This design was run with modified .lib files in place of the original ASAP7 PDK's. Gate delays, capacitances and power were changed (see the excerpt below), so these are not the results of the original ASAP7. The PDK's .lef, .gds and wire RC files are unchanged.

[config.mk]
export PLATFORM = asap7
export DESIGN_NAME = down_counter
export DESIGN_NICKNAME = d
export VERILOG_FILES = /design/src/rtl/counter_pkg.sv /design/src/rtl/dffe.sv /design/src/rtl/down_counter.sv
export SDC_FILE = /design/constraint.sdc
export NUM_CORES = 1
export LEC_CHECK = 0
export BC_NLDM_LIB_FILES = /design/modified/asap7sc7p5t_AO_RVT_FF_nldm_211120.lib /design/modified/asap7sc7p5t_INVBUF_RVT_FF_nldm_220122.lib /design/modified/asap7sc7p5t_OA_RVT_FF_nldm_211120.lib /design/modified/asap7sc7p5t_SIMPLE_RVT_FF_nldm_211120.lib /design/modified/asap7sc7p5t_SEQ_RVT_FF_nldm_220123.lib
export BUFFER_PORTS_ARGS = -buffer_cell BUFx4_ASAP7_75t_R
export CORE_MARGIN = 1.2
export CORE_UTILIZATION = 54
export CORNER = BC
export CTS_CLUSTER_SIZE = 12
export DETAILED_ROUTE_END_ITERATION = 10
export GPL_TIMING_DRIVEN = 0
export PLACE_DENSITY = 0.84
export RECOVER_POWER = 50
export SETUP_SLACK_MARGIN = 15.0
export SKIP_CTS_REPAIR_TIMING = 1
export SYNTH_ARGS = -nofsm -noshare
export SYNTH_HDL_FRONTEND = slang
export SYNTH_HIERARCHICAL = 1
export SYNTH_MINIMUM_KEEP_SIZE = 0
export SYNTH_SLANG_ARGS = --single-unit
[constraint.sdc]
# times in ps, capacitances in fF
create_clock -name clk -period 190 [get_ports clk]
set_input_delay 19 -clock clk [delete_from_list [all_inputs] [get_ports clk]]
set_output_delay 19 -clock clk [all_outputs]
set_load 2 [all_outputs]
[src/rtl/counter_pkg.sv]
// Shared definitions for the loadable down counter: state encodings and default width.
package counter_pkg;

    // Default counter / load-value width in bits.
    localparam int unsigned DefaultWidth = 4;

    // Control state encodings; the values are fixed so that other blocks can decode them.
    typedef enum logic [1:0] {
        StIdle = 2'b00,
        StRun  = 2'b01,
        StDone = 2'b10
    } state_e;

endpackage

[src/rtl/dffe.sv]
// Single-bit register with asynchronous active-low reset and a synchronous enable.
module dffe (
    input  logic clk,
    input  logic rstb,
    input  logic en,
    input  logic d,
    output logic q
);

    // Capture d on enabled rising edges; clear immediately on reset.
    always_ff @(posedge clk or negedge rstb) begin
        if (!rstb) begin
            q <= 1'b0;
        end else if (en) begin
            q <= d;
        end
    end

endmodule

[src/rtl/down_counter.sv]
// Loadable down counter with one-shot / auto-reload modes and a registered terminal-count pulse.
module down_counter
    import counter_pkg::*;
#(
    parameter int unsigned WIDTH = DefaultWidth
) (
    input  logic             clk,
    input  logic             rstb,
    input  logic             load,
    input  logic [WIDTH-1:0] load_val,
    input  logic             en,
    input  logic             reload,
    output logic [WIDTH-1:0] Q,
    output logic             tc,
    output logic             busy,
    output logic             done
);

    state_e           state_q, state_d;
    logic [WIDTH-1:0] q_q, q_d;
    logic             q_en;
    logic [WIDTH-1:0] rld_q;
    logic             rld_en;
    logic             tc_q, tc_d;
    logic             count_step;
    logic             at_one;

    // An enabled count cycle in RUN that is not overridden by a load.
    assign count_step = (state_q == StRun) && en && !load;
    assign at_one     = (q_q == WIDTH'(1));

    // Count and reload-value banks, one dffe per bit.
    for (genvar i = 0; i < WIDTH; i++) begin : g_bits
        dffe u_q (
            .clk  (clk),
            .rstb (rstb),
            .en   (q_en),
            .d    (q_d[i]),
            .q    (q_q[i])
        );
        dffe u_rld (
            .clk  (clk),
            .rstb (rstb),
            .en   (rld_en),
            .d    (load_val[i]),
            .q    (rld_q[i])
        );
    end

    // State register.
    always_ff @(posedge clk or negedge rstb) begin
        if (!rstb) begin
            state_q <= StIdle;
        end else begin
            state_q <= state_d;
        end
    end

    // Next-state: load wins everywhere; only a one-shot terminal step leaves RUN for DONE.
    always_comb begin
        state_d = state_q;
        if (load) begin
            state_d = (load_val != '0) ? StRun : StIdle;
        end else begin
            unique case (state_q)
                StIdle:  state_d = StIdle;
                StRun:   if (en && at_one && !reload) state_d = StDone;
                StDone:  state_d = StDone;
                default: state_d = StIdle;
            endcase
        end
    end

    // Status outputs decoded from the state register only.
    always_comb begin
        busy = (state_q == StRun);
        done = (state_q == StDone);
    end

    // Count datapath: load, decrement, or terminal (clear or reload).
    always_comb begin
        q_d    = q_q;
        q_en   = 1'b0;
        rld_en = load;
        tc_d   = 1'b0;
        if (load) begin
            q_d  = load_val;
            q_en = 1'b1;
        end else if (count_step) begin
            q_en = 1'b1;
            if (q_q > WIDTH'(1)) begin
                q_d = q_q - WIDTH'(1);
            end else if (at_one) begin
                tc_d = 1'b1;
                q_d  = reload ? rld_q : '0;
            end else begin
                // Q == 0 cannot occur in RUN; hold rather than wrap.
                q_d = q_q;
            end
        end
    end

    // Terminal-count pulse register; cleared on every non-terminal cycle.
    always_ff @(posedge clk or negedge rstb) begin
        if (!rstb) begin
            tc_q <= 1'b0;
        end else begin
            tc_q <= tc_d;
        end
    end

    assign Q  = q_q;
    assign tc = tc_q;

endmodule

[asap7_excerpts/config.mk]
# Excerpt of asap7/config.mk
# A value set with ?= is a default, which the design's own settings replace.
export DONT_USE_CELLS          = *x1p*_ASAP7* *xp*_ASAP7*
export DONT_USE_CELLS          += SDF* ICG*
export MIN_ROUTING_LAYER       ?= M2
export MIN_CLK_ROUTING_LAYER   ?= M4
export MAX_ROUTING_LAYER       ?= M7
[asap7_excerpts/tech.lef]
# Excerpt of asap7/lef/asap7_tech_1x_201209.lef
LAYER M1
  TYPE ROUTING ;
  DIRECTION VERTICAL ;
  PITCH 0.036 ;
  WIDTH 0.018 ;
END M1
LAYER M2
  TYPE ROUTING ;
  DIRECTION HORIZONTAL ;
  WIDTH 0.018 ;
  PITCH 0.045 0.036 ;
END M2
LAYER M3
  TYPE ROUTING ;
  DIRECTION VERTICAL ;
  PITCH 0.036 ;
  WIDTH 0.018 ;
END M3
LAYER M4
  TYPE ROUTING ;
  DIRECTION HORIZONTAL ;
  PITCH 0.048 ;
  WIDTH 0.024 ;
END M4
LAYER M5
  TYPE ROUTING ;
  DIRECTION VERTICAL ;
  PITCH 0.048 ;
  WIDTH 0.024 ;
END M5
LAYER M6
  TYPE ROUTING ;
  DIRECTION HORIZONTAL ;
  PITCH 0.064 ;
  WIDTH 0.032 ;
END M6
LAYER M7
  TYPE ROUTING ;
  DIRECTION VERTICAL ;
  PITCH 0.064 ;
  WIDTH 0.032 ;
  TYPE ROUTING ;
  DIRECTION VERTICAL ;
END M7
# Excerpt of asap7/lef/asap7sc7p5t_28_R_1x_220121a.lef
SITE asap7sc7p5t
  CLASS CORE ;
  SIZE 0.054 BY 0.270 ;
END asap7sc7p5t
[asap7_excerpts/setRC.tcl]
# Excerpt of asap7/setRC.tcl
# Resistance in kohm and capacitance in fF, per um of wire. Final timing uses extracted values instead.
set_layer_rc -layer M2 -resistance 4.62311E-02 -capacitance 1.84542E-01
set_layer_rc -layer M3 -resistance 3.63251E-02 -capacitance 1.53955E-01
set_layer_rc -layer M4 -resistance 2.03083E-02 -capacitance 1.89434E-01
set_layer_rc -layer M5 -resistance 1.93005E-02 -capacitance 1.71593E-01
set_layer_rc -layer M6 -resistance 1.18619E-02 -capacitance 1.76146E-01
set_layer_rc -layer M7 -resistance 1.25311E-02 -capacitance 1.47030E-01
set_wire_rc -signal -resistance 3.23151E-02 -capacitance 1.73323E-01
set_wire_rc -clock -resistance 5.13971E-02 -capacitance 1.44549E-01
[asap7_excerpts/modified/cells.lib]
/* modified .lib (not the original values) */
/* Excerpt of the modified library that the flow read. It holds, for a selection of cell families,
   the type with the most total area after synthesis of the first run. Some cells of the worst setup
   path after synthesis of the first run are included. Delay tables are given for some arcs of that
   path, cut to the rows and columns near its slews and loads. Of an arc's conditions, only those
   that set its delay on the path are kept. Further tables are examples, with their first few index
   points only. Units and nominal conditions, the same in each file, are given once. Everything else
   is left out. */
/* /design/modified/asap7sc7p5t_AO_RVT_FF_nldm_211120.lib (modified) */
library (asap7sc7p5t_AO_RVT_FF_nldm_211120) {
  delay_model : table_lookup;
  capacitive_load_unit (1,ff);
  leakage_power_unit : "1pW";
  time_unit : "1ps";
  voltage_unit : "1V";
  input_threshold_pct_fall : 50;
  input_threshold_pct_rise : 50;
  nom_voltage : 0.77;
  output_threshold_pct_fall : 50;
  output_threshold_pct_rise : 50;
  slew_lower_threshold_pct_fall : 10;
  slew_lower_threshold_pct_rise : 10;
  slew_upper_threshold_pct_fall : 90;
  slew_upper_threshold_pct_rise : 90;
  lu_table_template (delay_template_7x7_x1) {
    variable_1 : input_net_transition;
    variable_2 : total_output_net_capacitance;
  }
  power_lut_template (power_template_7x7_x1) {
    variable_1 : input_transition_time;
    variable_2 : total_output_net_capacitance;
  }
  cell (AO21x2_ASAP7_75t_R) {
    area : 0.10206;
    leakage_power () {
      value : 121.462;
    }
    pin (Y) {
      direction : output;
      function : "(A1 * A2) + (B)";
      timing () {
        related_pin : "A1";
        timing_sense : positive_unate;
        timing_type : combinational;
        cell_fall (delay_template_7x7_x1) {
          index_1 ("5, 10");
          index_2 ("1.44, 2.88");
          values ( \
            "13.6221, 15.5647", \
            "14.7167, 16.6563" \
          );
        }
      }
      internal_power () {
        related_pin : "B";
        when : "(!A1 * !A2)";
        rise_power (power_template_7x7_x1) {
          index_1 ("5, 10");
          index_2 ("1.44, 2.88, 5.76");
          values ( \
            "0.344982, 0.362254, 0.380471", \
            "0.327505, 0.340782, 0.361499" \
          );
        }
      }
    }
    pin (A1) {
      direction : input;
      capacitance : 0.755955;
    }
    pin (A2) {
      direction : input;
      capacitance : 0.775381;
    }
    pin (B) {
      direction : input;
      capacitance : 0.775689;
    }
  }
}
/* /design/modified/asap7sc7p5t_INVBUF_RVT_FF_nldm_220122.lib (modified) */
library (asap7sc7p5t_INVBUF_RVT_FF_nldm_211120) {
  lu_table_template (delay_template_7x7_x1) {
    variable_1 : input_net_transition;
    variable_2 : total_output_net_capacitance;
  }
  cell (BUFx6f_ASAP7_75t_R) {
    area : 0.1458;
    leakage_power () {
      value : 182.651;
    }
    pin (Y) {
      direction : output;
      function : "A";
      timing () {
        related_pin : "A";
        timing_sense : positive_unate;
        timing_type : combinational;
        cell_rise (delay_template_7x7_x1) {
          index_1 ("5, 10, 20");
          index_2 ("2.88, 5.76, 11.52");
          values ( \
            "10.1734, 11.7193, 14.3924", \
            "11.6072, 13.1452, 15.7951", \
            "13.9143, 15.4701, 18.1315" \
          );
        }
      }
    }
    pin (A) {
      direction : input;
      capacitance : 1.5598;
    }
  }
  cell (INVx1_ASAP7_75t_R) {
    area : 0.04374;
    leakage_power () {
      value : 20.222;
    }
    pin (Y) {
      direction : output;
      function : "!A";
      timing () {
        related_pin : "A";
        timing_sense : negative_unate;
        timing_type : combinational;
        cell_fall (delay_template_7x7_x1) {
          index_1 ("5, 10, 20");
          index_2 ("5.76, 11.52, 23.04");
          values ( \
            "16.0712, 29.111, 55.1445", \
            "17.6151, 30.6306, 56.6601", \
            "20.8242, 33.7467, 59.8151" \
          );
        }
      }
    }
    pin (A) {
      direction : input;
      capacitance : 0.69739;
    }
  }
}
/* /design/modified/asap7sc7p5t_OA_RVT_FF_nldm_211120.lib (modified) */
library (asap7sc7p5t_OA_RVT_FF_nldm_211120) {
  lu_table_template (delay_template_7x7_x1) {
    variable_1 : input_net_transition;
    variable_2 : total_output_net_capacitance;
  }
  cell (OA211x2_ASAP7_75t_R) {
    area : 0.11664;
    leakage_power () {
      value : 61.5272;
    }
    pin (Y) {
      direction : output;
      function : "(A1 * B * C) + (A2 * B * C)";
      timing () {
        related_pin : "B";
        timing_sense : positive_unate;
        timing_type : combinational;
        when : "(A1 * A2 * C)";
        cell_fall (delay_template_7x7_x1) {
          index_1 ("5, 10, 20");
          index_2 ("1.44, 2.88, 5.76");
          values ( \
            "24.5481, 27.3118, 31.702", \
            "26.0683, 28.8289, 33.2292", \
            "29.0709, 31.8354, 36.2374" \
          );
        }
      }
    }
    pin (A1) {
      direction : input;
      capacitance : 0.681869;
    }
    pin (A2) {
      direction : input;
      capacitance : 0.718728;
    }
    pin (B) {
      direction : input;
      capacitance : 0.550641;
    }
    pin (C) {
      direction : input;
      capacitance : 0.563549;
    }
  }
}
/* /design/modified/asap7sc7p5t_SIMPLE_RVT_FF_nldm_211120.lib (modified) */
library (asap7sc7p5t_SIMPLE_RVT_FF_nldm_250407) {
  lu_table_template (delay_template_7x7) {
    variable_1 : input_net_transition;
    variable_2 : total_output_net_capacitance;
  }
  power_lut_template (power_template_7x7) {
    variable_1 : input_transition_time;
    variable_2 : total_output_net_capacitance;
  }
  cell (AND4x2_ASAP7_75t_R) {
    area : 0.11664;
    cell_leakage_power : 87.4788;
    leakage_power () {
      value : 87.4788;
    }
    pin (Y) {
      direction : output;
      function : "(A * B * C * D)";
      timing () {
        related_pin : "A";
        timing_sense : positive_unate;
        timing_type : combinational;
        cell_rise (delay_template_7x7) {
          index_1 ("5, 10");
          index_2 ("1.44, 2.88");
          values ( \
            "26.4648, 30.1013", \
            "27.7704, 31.4028" \
          );
        }
      }
    }
    pin (A) {
      direction : input;
      capacitance : 0.972135;
    }
    pin (B) {
      direction : input;
      capacitance : 0.90819;
    }
    pin (C) {
      direction : input;
      capacitance : 0.904823;
    }
    pin (D) {
      direction : input;
      capacitance : 0.931065;
    }
  }
  cell (NAND2x1_ASAP7_75t_R) {
    area : 0.08748;
    cell_leakage_power : 37.2416;
    leakage_power () {
      value : 37.2416;
    }
    pin (Y) {
      direction : output;
      function : "(!A) + (!B)";
      timing () {
        related_pin : "A";
        timing_sense : negative_unate;
        timing_type : combinational;
        cell_rise (delay_template_7x7) {
          index_1 ("5, 10");
          index_2 ("0.72, 1.44, 2.88");
          values ( \
            "7.21209, 9.0742, 12.6938", \
            "8.7364, 10.6096, 14.2539" \
          );
        }
      }
    }
    pin (A) {
      direction : input;
      capacitance : 1.38109;
    }
    pin (B) {
      direction : input;
      capacitance : 1.3831;
    }
  }
  cell (NOR2x1_ASAP7_75t_R) {
    area : 0.08748;
    cell_leakage_power : 26.1476;
    leakage_power () {
      value : 26.1476;
    }
    pin (Y) {
      direction : output;
      function : "(!A * !B)";
      timing () {
        related_pin : "A";
        timing_sense : negative_unate;
        timing_type : combinational;
        cell_rise (delay_template_7x7) {
          index_1 ("5, 10, 20");
          index_2 ("0.72, 1.44, 2.88");
          values ( \
            "7.55087, 9.65316, 13.765", \
            "8.90717, 11.0766, 15.2089", \
            "10.6545, 13.241, 17.8328" \
          );
        }
      }
      internal_power () {
        related_pin : "B";
        rise_power (power_template_7x7) {
          index_1 ("5, 10");
          index_2 ("0.72, 1.44, 2.88");
          values ( \
            "0.879993, 0.90033, 0.916686", \
            "0.857383, 0.874248, 0.896473" \
          );
        }
      }
    }
    pin (A) {
      direction : input;
      capacitance : 1.42717;
    }
    pin (B) {
      direction : input;
      capacitance : 1.44649;
    }
  }
  cell (OR3x2_ASAP7_75t_R) {
    area : 0.10206;
    pin (Y) {
      direction : output;
      function : "(A) + (B) + (C)";
      timing () {
        related_pin : "C";
        timing_sense : positive_unate;
        timing_type : combinational;
        cell_fall (delay_template_7x7) {
          index_1 ("5, 10");
          index_2 ("1.44, 2.88");
          values ( \
            "25.4053, 28.4461", \
            "26.3366, 29.3719" \
          );
        }
      }
    }
    pin (A) {
      direction : input;
      capacitance : 0.844397;
    }
    pin (B) {
      direction : input;
      capacitance : 0.790943;
    }
    pin (C) {
      direction : input;
      capacitance : 0.829996;
    }
  }
  cell (OR4x1_ASAP7_75t_R) {
    area : 0.10206;
    cell_leakage_power : 44.3886;
    leakage_power () {
      value : 44.3886;
    }
    pin (Y) {
      direction : output;
      function : "(A) + (B) + (C) + (D)";
    }
    pin (A) {
      direction : input;
      capacitance : 0.84744;
    }
    pin (B) {
      direction : input;
      capacitance : 0.791602;
    }
    pin (C) {
      direction : input;
      capacitance : 0.789911;
    }
    pin (D) {
      direction : input;
      capacitance : 0.813271;
    }
  }
  cell (OR5x1_ASAP7_75t_R) {
    area : 0.11664;
    pin (Y) {
      direction : output;
      function : "(A) + (B) + (C) + (D) + (E)";
      timing () {
        related_pin : "E";
        timing_sense : positive_unate;
        timing_type : combinational;
        cell_fall (delay_template_7x7) {
          index_1 ("5, 10");
          index_2 ("0.72, 1.44, 2.88");
          values ( \
            "32.7686, 36.0707, 41.4284", \
            "33.6377, 36.9315, 42.3005" \
          );
        }
      }
    }
    pin (A) {
      direction : input;
      capacitance : 0.731869;
    }
    pin (B) {
      direction : input;
      capacitance : 0.673997;
    }
    pin (C) {
      direction : input;
      capacitance : 0.671411;
    }
    pin (D) {
      direction : input;
      capacitance : 0.671935;
    }
    pin (E) {
      direction : input;
      capacitance : 0.724527;
    }
  }
  cell (TIEHIx1_ASAP7_75t_R) {
    area : 0.04374;
    cell_leakage_power : 0.596744;
    leakage_power () {
      value : 0.596744;
    }
    pin (H) {
      direction : output;
      function : "1";
    }
  }
}
/* /design/modified/asap7sc7p5t_SEQ_RVT_FF_nldm_220123.lib (modified) */
library (asap7sc7p5t_SEQ_RVT_FF_nldm_220123) {
  lu_table_template (delay_template_7x7) {
    variable_1 : input_net_transition;
    variable_2 : total_output_net_capacitance;
  }
  power_lut_template (passive_power_template_7x1) {
    variable_1 : input_transition_time;
  }
  cell (DFFASRHQNx1_ASAP7_75t_R) {
    area : 0.37908;
    leakage_power () {
      value : 112.496;
    }
    pin (QN) {
      direction : output;
      function : "IQN";
      timing () {
        related_pin : "CLK";
        timing_sense : non_unate;
        timing_type : rising_edge;
        cell_rise (delay_template_7x7) {
          index_1 ("5, 10, 20");
          index_2 ("1.44, 2.88");
          values ( \
            "31.5711, 36.1182", \
            "32.7608, 37.3101", \
            "34.8732, 39.4221" \
          );
        }
      }
    }
    pin (CLK) {
      direction : input;
      capacitance : 0.583656;
      internal_power () {
        when : "(!D * !RESETN * !SETN * !QN)";
        rise_power (passive_power_template_7x1) {
          index_1 ("5, 10");
          values ( \
            "0.384675, 0.379109" \
          );
        }
      }
    }
    pin (D) {
      direction : input;
      capacitance : 0.723178;
    }
    pin (RESETN) {
      direction : input;
      capacitance : 0.931374;
    }
    pin (SETN) {
      direction : input;
      capacitance : 1.35077;
    }
    ff (IQN,IQNN) {
      clear : "!SETN";
      clocked_on : "CLK";
      next_state : "!D";
      preset : "!RESETN";
    }
  }
}
# results with the modified .lib
# ---- Use of the excerpt's cells after synthesis of the first run
# lib_cell count area_um2
set synth_cell_usage {}
lappend synth_cell_usage {DFFASRHQNx1 11 4.170}
lappend synth_cell_usage {NOR2x1 10 0.875}
lappend synth_cell_usage {AO21x2 8 0.816}
lappend synth_cell_usage {INVx1 15 0.656}
lappend synth_cell_usage {OA211x2 4 0.467}
lappend synth_cell_usage {TIEHIx1 9 0.394}
lappend synth_cell_usage {AND4x2 3 0.350}
lappend synth_cell_usage {OR4x1 3 0.306}
lappend synth_cell_usage {NAND2x1 3 0.262}
lappend synth_cell_usage {OR3x2 2 0.204}
lappend synth_cell_usage {BUFx6f 1 0.146}
lappend synth_cell_usage {OR5x1 1 0.117}
lappend synth_cell_usage {{types not in the excerpt (11)} 17 1.925}
lappend synth_cell_usage {{all cells} 87 10.687}

# ---- Cell delays on the worst setup path before layout of the first run
# No wires, ideal clock.
dict set report synth_launch {
  kind {register to register}
  launch_clk_at_ps 0.0
}
# lib_cell arc edge_in_out input_transition_ps fanout load_cap_fF cell_delay_ps out_arrival_ps
set synth_path_arcs {}
lappend synth_path_arcs {DFFASRHQNx1 {CLK to QN} {rise to rise} 0.0 2 2.08 32.4 32.4}
lappend synth_path_arcs {INVx1 {A to Y} {rise to fall} 17.5 5 8.77 26.8 59.2}
lappend synth_path_arcs {OR2x2 {A to Y} {fall to fall} 44.0 1 0.72 23.6 82.8}
lappend synth_path_arcs {OR5x1 {E to Y} {fall to fall} 7.4 2 1.26 35.7 118.4}
lappend synth_path_arcs {OA211x2 {B to Y} {fall to fall} 15.0 1 0.83 26.4 144.9}
lappend synth_path_arcs {OR3x2 {C to Y} {fall to fall} 9.3 1 0.75 24.8 169.6}
lappend synth_path_arcs {AO21x2 {A1 to Y} {fall to fall} 8.6 1 0.72 13.4 183.1}
dict set report synth_path_end {
  arrival_ps 183.1
  t_required_ps 186.0
  setup_slack_ps 3.0
}

# results with the modified .lib
==> impl_metrics.env, run 1 <==
export IMPL_firstDrtPassIters=2
export IMPL_syn_area_per_cell_um2=0.123
export IMPL_p_per_area_mw_per_mm2=25100
export IMPL_place_ws_ps=-0.919
export IMPL_synthFlopType="DFFASRHQNx1"
export IMPL_ys_seq_area_share_pct=39.0
export IMPL_gr_total_overflow=0
export IMPL_synthCells=87
export IMPL_drcViolationCount=0
export IMPL_synth_area_top_cells="DFFASRHQNx1 39%, NOR2x1 8.2%, AO21x2 7.6%"
export IMPL_layout_min_cycle_time_ps=178
export IMPL_cp_data_arrival_time_ps=205
export IMPL_p_sw_share_pct=32.1
export IMPL_avgRoutedWirePerCell_um=1.49
export IMPL_die_h_um=6.85
export IMPL_clock_path_buffers=2
export IMPL_synth_area_um2=10.7
export IMPL_die_w_um=6.85
export IMPL_cts_htree_levels=1
export IMPL_seq_power_share_pct=27.8
export IMPL_areaGrowthSynthToFinish_pct=37.8
export IMPL_synth_simple_area_share_pct=32.5
export IMPL_clock_latency_ps=28
export IMPL_dp_hpwl_um=149
export IMPL_netlist_area_leader_share_pct=39.0
export IMPL_grt_util_all_layers_pct=5.30
export IMPL_drive_gt1_share_pct=51.6
export IMPL_hold_path_class="in -> async"
export IMPL_antenna_cells=0
export IMPL_first_global_vias=801
export IMPL_period_share_pct=93.7
export IMPL_nets=132
export IMPL_synth_seq_cells=11
export IMPL_fmax_ghz=5.62
export IMPL_setup_ws_ps=12.0
export IMPL_synthXorXnorAreaFrac_pct=0
export IMPL_vias=913
export IMPL_relSlewSlack_pct=80.7
export IMPL_fin_worst_skew_ps=1.77
export IMPL_synthAdderAreaFrac_pct=0
export IMPL_clkPwrFrac_pct=21.2
export IMPL_final_util_pct=83.1
export IMPL_drv_cap=0
export IMPL_crit_type="reg -> reg"
export IMPL_synth_top_cell_by_area="DFFASRHQNx1"
export IMPL_setup_violations=0
export IMPL_fp_coreArea_um2=17.7
export IMPL_finalPower_w=0.000370
export IMPL_ios=16
export IMPL_critPathRequiredTime_ps=217
export IMPL_intPower_w=0.000251
export IMPL_synth_compound_area_share_pct=15.8
export IMPL_p_leak_nw=5.38
export IMPL_clk_pin_slew_ps=16
export IMPL_grt_setup_unrepaired="true"
export IMPL_critPathCaptureType="flip-flop"
export IMPL_cts_made_buffers=3
export IMPL_synthTopCellsByCount="15 x INVx1, 11 x DFFASRHQNx1, 10 x NOR2x1"
export IMPL_wl_um=226
export IMPL_port_buffers=15
export IMPL_grt_max_degree=12
export IMPL_rows=15
export IMPL_place_gp_congestion=0.489
export IMPL_initial_core_util_pct=60.3
export IMPL_ant_nets=0
export IMPL_status="finished, final reports clean"
export IMPL_tightest_slew_ps=61.6
export IMPL_critPathMaxFanout=5
export IMPL_cts_sinks=11
export IMPL_ys_types=23
export IMPL_whs_ps=5.36
export IMPL_drt_iter0_drc=37
export IMPL_netSwitchingPower_w=0.000119
export IMPL_cts_tree="done"
export IMPL_synthArstFlopShare_pct=100
export IMPL_yosys_warnings=40
export IMPL_synth_comb_area_leader="simple AND/OR/NAND/NOR gates"
export IMPL_synth_most_common_cell="INVx1"
export IMPL_via_per_inst=6.01
export IMPL_hold_viol_final=0
export IMPL_grt_pass1_wl_um=336
export IMPL_cts_root_buffer="BUFx2"
export IMPL_slew_violations=0
export IMPL_pwr_share_comb_pct=51.0
export IMPL_dieArea_um2=46.9
export IMPL_startpoint_type="flip-flop"
export IMPL_ir_drop_mv=7.84
==> kinds of logic after synthesis <==
logic type / count (synthesis)
and+or+nand+nor: 34
other: 9
DFF: 11
buffers and inverters: 18
AOI/OAI and AO/OA: 15
==> layer usage <==
layer	wire [um]	track usage [%]
M7	0	0
M6	0	0
M5	5	1.93
M4	20	2.23
M3	116	10.7
M2	84	10.9
==> area by class of cell <==
cell class,count,area (um^2)
tie cells,11,0.481
fillers,83,2.99
multi-input cells,49,5.16
flip-flops and latches,11,4.17
repair buffers,29,2.71
plain buffers,2,0.233
inverters,16,0.802
clock buffers,4,0.292
well taps,30,0.875
==> placed cells by master, fill, tap and decap left out, types with 3 or more instances in the layout <==
cell	n
BUFx3	14
BUFx4	14
INVx1	11
DFFASRHQNx1	11
TIEHIx1	11
NOR2x1	10
AO21x2	8
BUFx2	6
OA211x2	4
AND4x2	3
AND3x1	3
OR4x1	3
NAND2x1	3
INVx2	3
==> worst paths after layout <==
kind                            cells past startpoint  slack (ps)                     startpoint                             to
max in group asynchronous                           2         176                           rstb    g_bits[0].u_q/q$_DFFE_PN0P_
worst max register to register                      7          12    g_bits[0].u_q/q$_DFFE_PN0P_    g_bits[2].u_q/q$_DFFE_PN0P_
min in group clk                                    2           9                    load_val[0]  g_bits[0].u_rld/q$_DFFE_PN0P_
worst max-delay path                                7          12    g_bits[0].u_q/q$_DFFE_PN0P_    g_bits[2].u_q/q$_DFFE_PN0P_
worst min register to register                      2          46  g_bits[0].u_rld/q$_DFFE_PN0P_  g_bits[0].u_rld/q$_DFFE_PN0P_
worst min-delay path                                2           5                           rstb         state_q[0]$_DFFE_PN0P_
==> metrics by stage <==
step	cell area, um^2	TNS (ps)	cells
5_1_grt	14.7	0	152
2_1_floorplan	10.8	0	89
3_5_place_dp	13.2	-0.919	134
6_report	14.7	0	152
4_1_cts	13.5	0	138
3_3_place_gp	13.2	0	134
==> power groups by stage <==
stage | Sequential [W] | Combinational (W) | Clock, W
3_3_place_gp | 0.000105 | 0.000142 | 0
5_1_grt | 0.000103 | 0.000194 | 0.0000817
6_report | 0.000103 | 0.000189 | 0.0000783
4_1_cts | 0.000103 | 0.000144 | 0.0000781
3_5_place_dp | 0.000105 | 0.000143 | 0
2_1_floorplan | 0.000104 | 0.000103 | 0
==> sequential cells by signal, summed over array words and instances (netlist names) <==
name	cells
tc	1
g_bits.u_q/q	4
state_q	2
g_bits.u_rld/q	4
==> worst max-delay path, stage by stage (launching register included) <==
cell and delay, ps:
DFFASRHQNx1 37, INVx2 8, BUFx6f 13, OR2x2 17
OR5x1 33, OA211x2 29, OR3x2 24, AO21x2 14
No activity file was read; power rests on OpenSTA's default activity.
==> run 2, diff against run 1 <==
MAX_ROUTING_LAYER = M5   (was unset)
# results with the modified .lib
==> run 2 against run 1 <==
Net effect:
- first-iteration DRC count decreased by 11%
- core utilization unchanged
- flip-flop and latch count unchanged
- non-clock buffer count unchanged
- power about the same
- routed wire length unchanged
- global-route usage increased by 1.6 points
==> impl_metrics.env, run 2 (same netlist as run 1, synthesis figures left out) <==
export IMPL_status="finished, final reports clean"
export IMPL_drcViolationCount=0
export IMPL_cts_sinks=11
export IMPL_rows=15
export IMPL_die_w_um=6.85
export IMPL_ant_nets=0
export IMPL_wl_um=226
export IMPL_pwr_share_comb_pct=51.0
export IMPL_vias=917
export IMPL_first_global_vias=798
export IMPL_gr_total_overflow=0
export IMPL_intPower_w=0.000251
export IMPL_clk_pin_slew_ps=16
export IMPL_via_per_inst=6.03
export IMPL_areaGrowthSynthToFinish_pct=37.8
export IMPL_seq_power_share_pct=27.8
export IMPL_clock_path_buffers=2
export IMPL_p_per_area_mw_per_mm2=25100
export IMPL_die_h_um=6.85
export IMPL_final_util_pct=83.1
export IMPL_clkPwrFrac_pct=21.2
export IMPL_initial_core_util_pct=60.3
export IMPL_tightest_slew_ps=61.6
export IMPL_cts_root_buffer="BUFx2"
export IMPL_dp_cells=134
export IMPL_fin_worst_skew_ps=1.73
export IMPL_layout_cells_non_filler=152
export IMPL_netSwitchingPower_w=0.000119
export IMPL_critPathMaxFanout=5
export IMPL_crit_type="reg -> reg"
export IMPL_slew_violations=0
export IMPL_avgRoutedWirePerCell_um=1.49
export IMPL_r2r_start="g_bits[0].u_q/q$_DFFE_PN0P_"
export IMPL_r2r_slack_ps=12
export IMPL_firstDrtPassIters=2
export IMPL_layout_min_cycle_time_ps=178
export IMPL_grt_util_all_layers_pct=6.89
export IMPL_reg_largest_list="g_bits.u_q/q x4, g_bits.u_rld/q x4, state_q x2"
export IMPL_place_gp_congestion=0.522
export IMPL_grt_max_degree=12
export IMPL_clock_latency_ps=28
export IMPL_fp_coreArea_um2=17.7
export IMPL_ios=16
export IMPL_antenna_cells=0
export IMPL_grt_pass1_wl_um=338
export IMPL_drive_gt1_share_pct=51.6
export IMPL_setup_ws_ps=12.0
export IMPL_drt_iter0_drc=33
export IMPL_reg2reg_to="g_bits[2].u_q/q$_DFFE_PN0P_"
export IMPL_dp_hpwl_um=149
export IMPL_critPathRequiredTime_ps=217
export IMPL_port_buffers=15
export IMPL_hold_path_class="in -> async"
export IMPL_p_leak_nw=5.38
export IMPL_place_ws_ps=-0.992
export IMPL_relSlewSlack_pct=80.7
export IMPL_cp_data_arrival_time_ps=205
export IMPL_drv_cap=0
export IMPL_hold_viol_final=0
export IMPL_most_common_layout_cells="14 x BUFx3, 14 x BUFx4, 11 x INVx1, 11 x DFFASRHQNx1, 11 x TIEHIx1"
export IMPL_nets=132
export IMPL_fmax_ghz=5.62
export IMPL_rr_worst_depth=7
export IMPL_period_share_pct=93.7
export IMPL_startpoint_type="flip-flop"
export IMPL_dieArea_um2=46.9
export IMPL_grt_setup_unrepaired="true"
export IMPL_setup_violations=0
export IMPL_critPathCaptureType="flip-flop"
export IMPL_ir_drop_mv=7.84
export IMPL_p_sw_share_pct=32.1
export IMPL_cts_htree_levels=1
export IMPL_cts_made_buffers=3
export IMPL_cts_tree="done"
[run 2: cell counts in the layout (fill, tap and decap cells not counted)]
No cell type changed its count.
[run 2: cell type report]
cell class,instances,area (um^2)
timing repair buffer,29,2.71
fill,83,2.99
clock buffer,4,0.292
multi-input combinational,49,5.16
inverter,16,0.802
tap,30,0.875
buffer,2,0.233
sequential,11,4.17
tie,11,0.481
[run 2: layer usage]
metal	up-vias	wire, um	track usage, %
M5	0	6	2.02
M4	8	16	1.54
M2	502	89	11.6
M7	-	0	-
M6	0	0	-
M1	347	-	-
M3	60	114	10.6
[run 2: worst max-delay path by stage]
stage                                      startpoint                     endpoint  slack (ps)  cells past startpoint
after floorplan           g_bits[0].u_q/q$_DFFE_PN0P_  g_bits[2].u_q/q$_DFFE_PN0P_           9                      7
after global placement                           load  g_bits[2].u_q/q$_DFFE_PN0P_       -0.05                      7
after detailed placement                         load  g_bits[2].u_q/q$_DFFE_PN0P_          -1                      7
after CTS                 g_bits[0].u_q/q$_DFFE_PN0P_  g_bits[2].u_q/q$_DFFE_PN0P_           5                      7
after global routing      g_bits[0].u_q/q$_DFFE_PN0P_  g_bits[2].u_q/q$_DFFE_PN0P_          10                      7
final                     g_bits[0].u_q/q$_DFFE_PN0P_  g_bits[2].u_q/q$_DFFE_PN0P_          12                      7
[run 2: critical path, cell delays in order, from the launching register on]
cell         delay (ps)
DFFASRHQNx1          37
INVx2                 8
BUFx6f               13
OR2x2                17
OR5x1                33
OA211x2              29
OR3x2                24
AO21x2               14
[run 2: per-stage QoR]
step                TNS (ps)  instance area, um^2  power, W  hold WS, ps
floorplan                  0                 10.8  0.000208         5.82
global placement     -0.0512                 13.2  0.000247         30.2
detailed placement    -0.992                 13.2  0.000248         30.3
CTS                        0                 13.5  0.000325        -6.44
global route               0                 14.7  0.000380         6.12
finish                     0                 14.7  0.000370         5.37
[run 2: power groups by stage]
| stage | clock (W) | combinational [W] | sequential, W |
|---|---|---|---|
| after floorplan | 0 | 0.000103 | 0.000104 |
| after global placement | 0 | 0.000142 | 0.000105 |
| after detailed placement | 0 | 0.000143 | 0.000105 |
| after CTS | 0.0000781 | 0.000144 | 0.000103 |
| after global routing | 0.0000817 | 0.000194 | 0.000103 |
| final | 0.0000783 | 0.000189 | 0.000103 |
==> run 3, diff against run 2 <==
CORE_UTILIZATION = 35   (was 54)
PLACE_DENSITY = 0.61   (was 0.84)
# results with the modified .lib
==> run 3 against run 2 <==
Net effect:
- combinational power fell by 7%
- global-route usage fell by 1.2 points
- sequential share of layout area rose by 0.11 points
- core utilization fell by 31 points
- cell count rose by 3.3%
- maximum frequency rose by 0.24%
- clock skew rose by 0.22 ps
- critical path depth did not move
- first-iteration DRC count fell by 67%
- clock power barely moved
- highest routed layer unchanged
==> impl_metrics.env, run 3 (same netlist as run 1, synthesis figures left out) <==
export IMPL_ir_drop_mv=9.17
export IMPL_status="finished, final reports clean"
export IMPL_cp_data_arrival_time_ps=203
export IMPL_p_per_area_mw_per_mm2=24300
export IMPL_drcViolationCount=0
export IMPL_period_share_pct=93.4
export IMPL_clock_path_buffers=2
export IMPL_tightest_slew_ps=62.1
export IMPL_critPathMaxFanout=5
export IMPL_first_global_vias=749
export IMPL_final_util_pct=52.4
export IMPL_avgRoutedWirePerCell_um=1.35
export IMPL_via_per_inst=5.23
export IMPL_grt_pass1_wl_um=330
export IMPL_wl_um=212
export IMPL_cts_sinks=11
export IMPL_cts_made_buffers=3
export IMPL_critPathRequiredTime_ps=216
export IMPL_crit_type="reg -> reg"
export IMPL_layout_min_cycle_time_ps=178
export IMPL_place_gp_congestion=0.458
export IMPL_hold_viol_final=0
export IMPL_firstDrtPassIters=2
export IMPL_finalPower_w=0.000356
export IMPL_drv_cap=0
export IMPL_areaGrowthSynthToFinish_pct=37.2
export IMPL_vias=821
export IMPL_reg_largest_list="g_bits.u_q/q x4, g_bits.u_rld/q x4, state_q x2"
export IMPL_fmax_ghz=5.63
export IMPL_p_leak_nw=5.21
export IMPL_critPathCaptureType="flip-flop"
export IMPL_clk_pin_slew_ps=16
export IMPL_grt_util_all_layers_pct=5.65
export IMPL_ant_nets=0
export IMPL_slew_violations=0
export IMPL_antenna_cells=0
export IMPL_clock_latency_ps=28
export IMPL_setup_violations=0
export IMPL_fill_cells=161
export IMPL_fp_coreArea_um2=28.0
export IMPL_setup_tns_ps=0
export IMPL_ios=16
export IMPL_cts_htree_levels=1
export IMPL_initial_core_util_pct=38.2
export IMPL_drive_gt1_share_pct=50.4
export IMPL_rows=19
export IMPL_gr_total_overflow=0
export IMPL_port_buffers=15
export IMPL_fin_worst_skew_ps=1.95
export IMPL_layout_commonest_cell="BUFx4"
export IMPL_cts_root_buffer="BUFx2"
export IMPL_die_w_um=7.93
export IMPL_nets=129
export IMPL_most_common_layout_cells="14 x BUFx4, 11 x INVx1, 11 x DFFASRHQNx1, 11 x TIEHIx1"
export IMPL_layout_cells_non_filler=157
export IMPL_relSlewSlack_pct=80.6
export IMPL_drt_iter0_drc=11
export IMPL_grt_max_degree=12
export IMPL_grt_setup_unrepaired="true"
export IMPL_dp_hpwl_um=156
export IMPL_cts_tree="done"
export IMPL_dp_cells=142
export IMPL_startpoint_type="flip-flop"
export IMPL_rr_worst_depth=7
export IMPL_die_h_um=7.93
export IMPL_dieArea_um2=62.8
export IMPL_hold_path_class="in -> async"
-- run 3: worst max-delay path, cell delays in order (launching register included) --
cell and delay [ps]:
DFFASRHQNx1 37, INVx2 9, BUFx6f 13, OR2x2 17, OR5x1 33, OA211x2 29
OR3x2 23, AO21x2 13
-- run 3: final cells by class --
type / count / area [um^2] / area share [%]
Tap cell: 38 / 1.11 / 7.55
Inverter: 16 / 0.787 / 5.37
Tie cell: 11 / 0.481 / 3.28
Buffer: 2 / 0.233 / 1.59
Clock buffer: 4 / 0.292 / 1.99
Multi-Input combinational cell: 49 / 5.16 / 35.2
Timing Repair Buffer: 26 / 2.43 / 16.6
Sequential cell: 11 / 4.17 / 28.4
-- run 3: metrics by stage --
step | area [um^2] | hold WS [ps] | setup WS, ps
floorplan | 10.8 | 5.82 | 9.18
global placement | 13.4 | 30.3 | -2.12
CTS | 13.7 | -7.10 | 4.60
detailed placement | 13.4 | 30.4 | -2.52
global route | 14.7 | 4.76 | 8.44
finish | 14.7 | 5.32 | 12.5
-- run 3: final timing paths --
path	startpoint	endpoint	slack, ps
min	rstb	g_bits[1].u_q/q$_DFFE_PN0P_	5
min in group clk	load_val[2]	g_bits[2].u_rld/q$_DFFE_PN0P_	9
max reg2reg	g_bits[0].u_q/q$_DFFE_PN0P_	g_bits[2].u_q/q$_DFFE_PN0P_	12
min reg2reg	g_bits[0].u_rld/q$_DFFE_PN0P_	g_bits[0].u_rld/q$_DFFE_PN0P_	46
max	g_bits[0].u_q/q$_DFFE_PN0P_	g_bits[2].u_q/q$_DFFE_PN0P_	12
max in group asynchronous	rstb	g_bits[1].u_rld/q$_DFFE_PN0P_	175
-- run 3: power breakdown --
part,internal [W],switching [W],leakage [nW]
combinational,0.000106,0.0000699,4.35
sequential,0.0000923,0.0000102,0.738
clock,0.0000440,0.0000342,0.122
total,0.000242,0.000114,5.21
-- run 3: metal layers --
metal	up-vias	routed length [um]	global-route usage (%)
M1	341	-	-
M2	420	83	9.71
M3	48	98	7.76
M4	12	21	1.57
M5	0	9	2.31
M6	0	0	-
M7	-	0	-
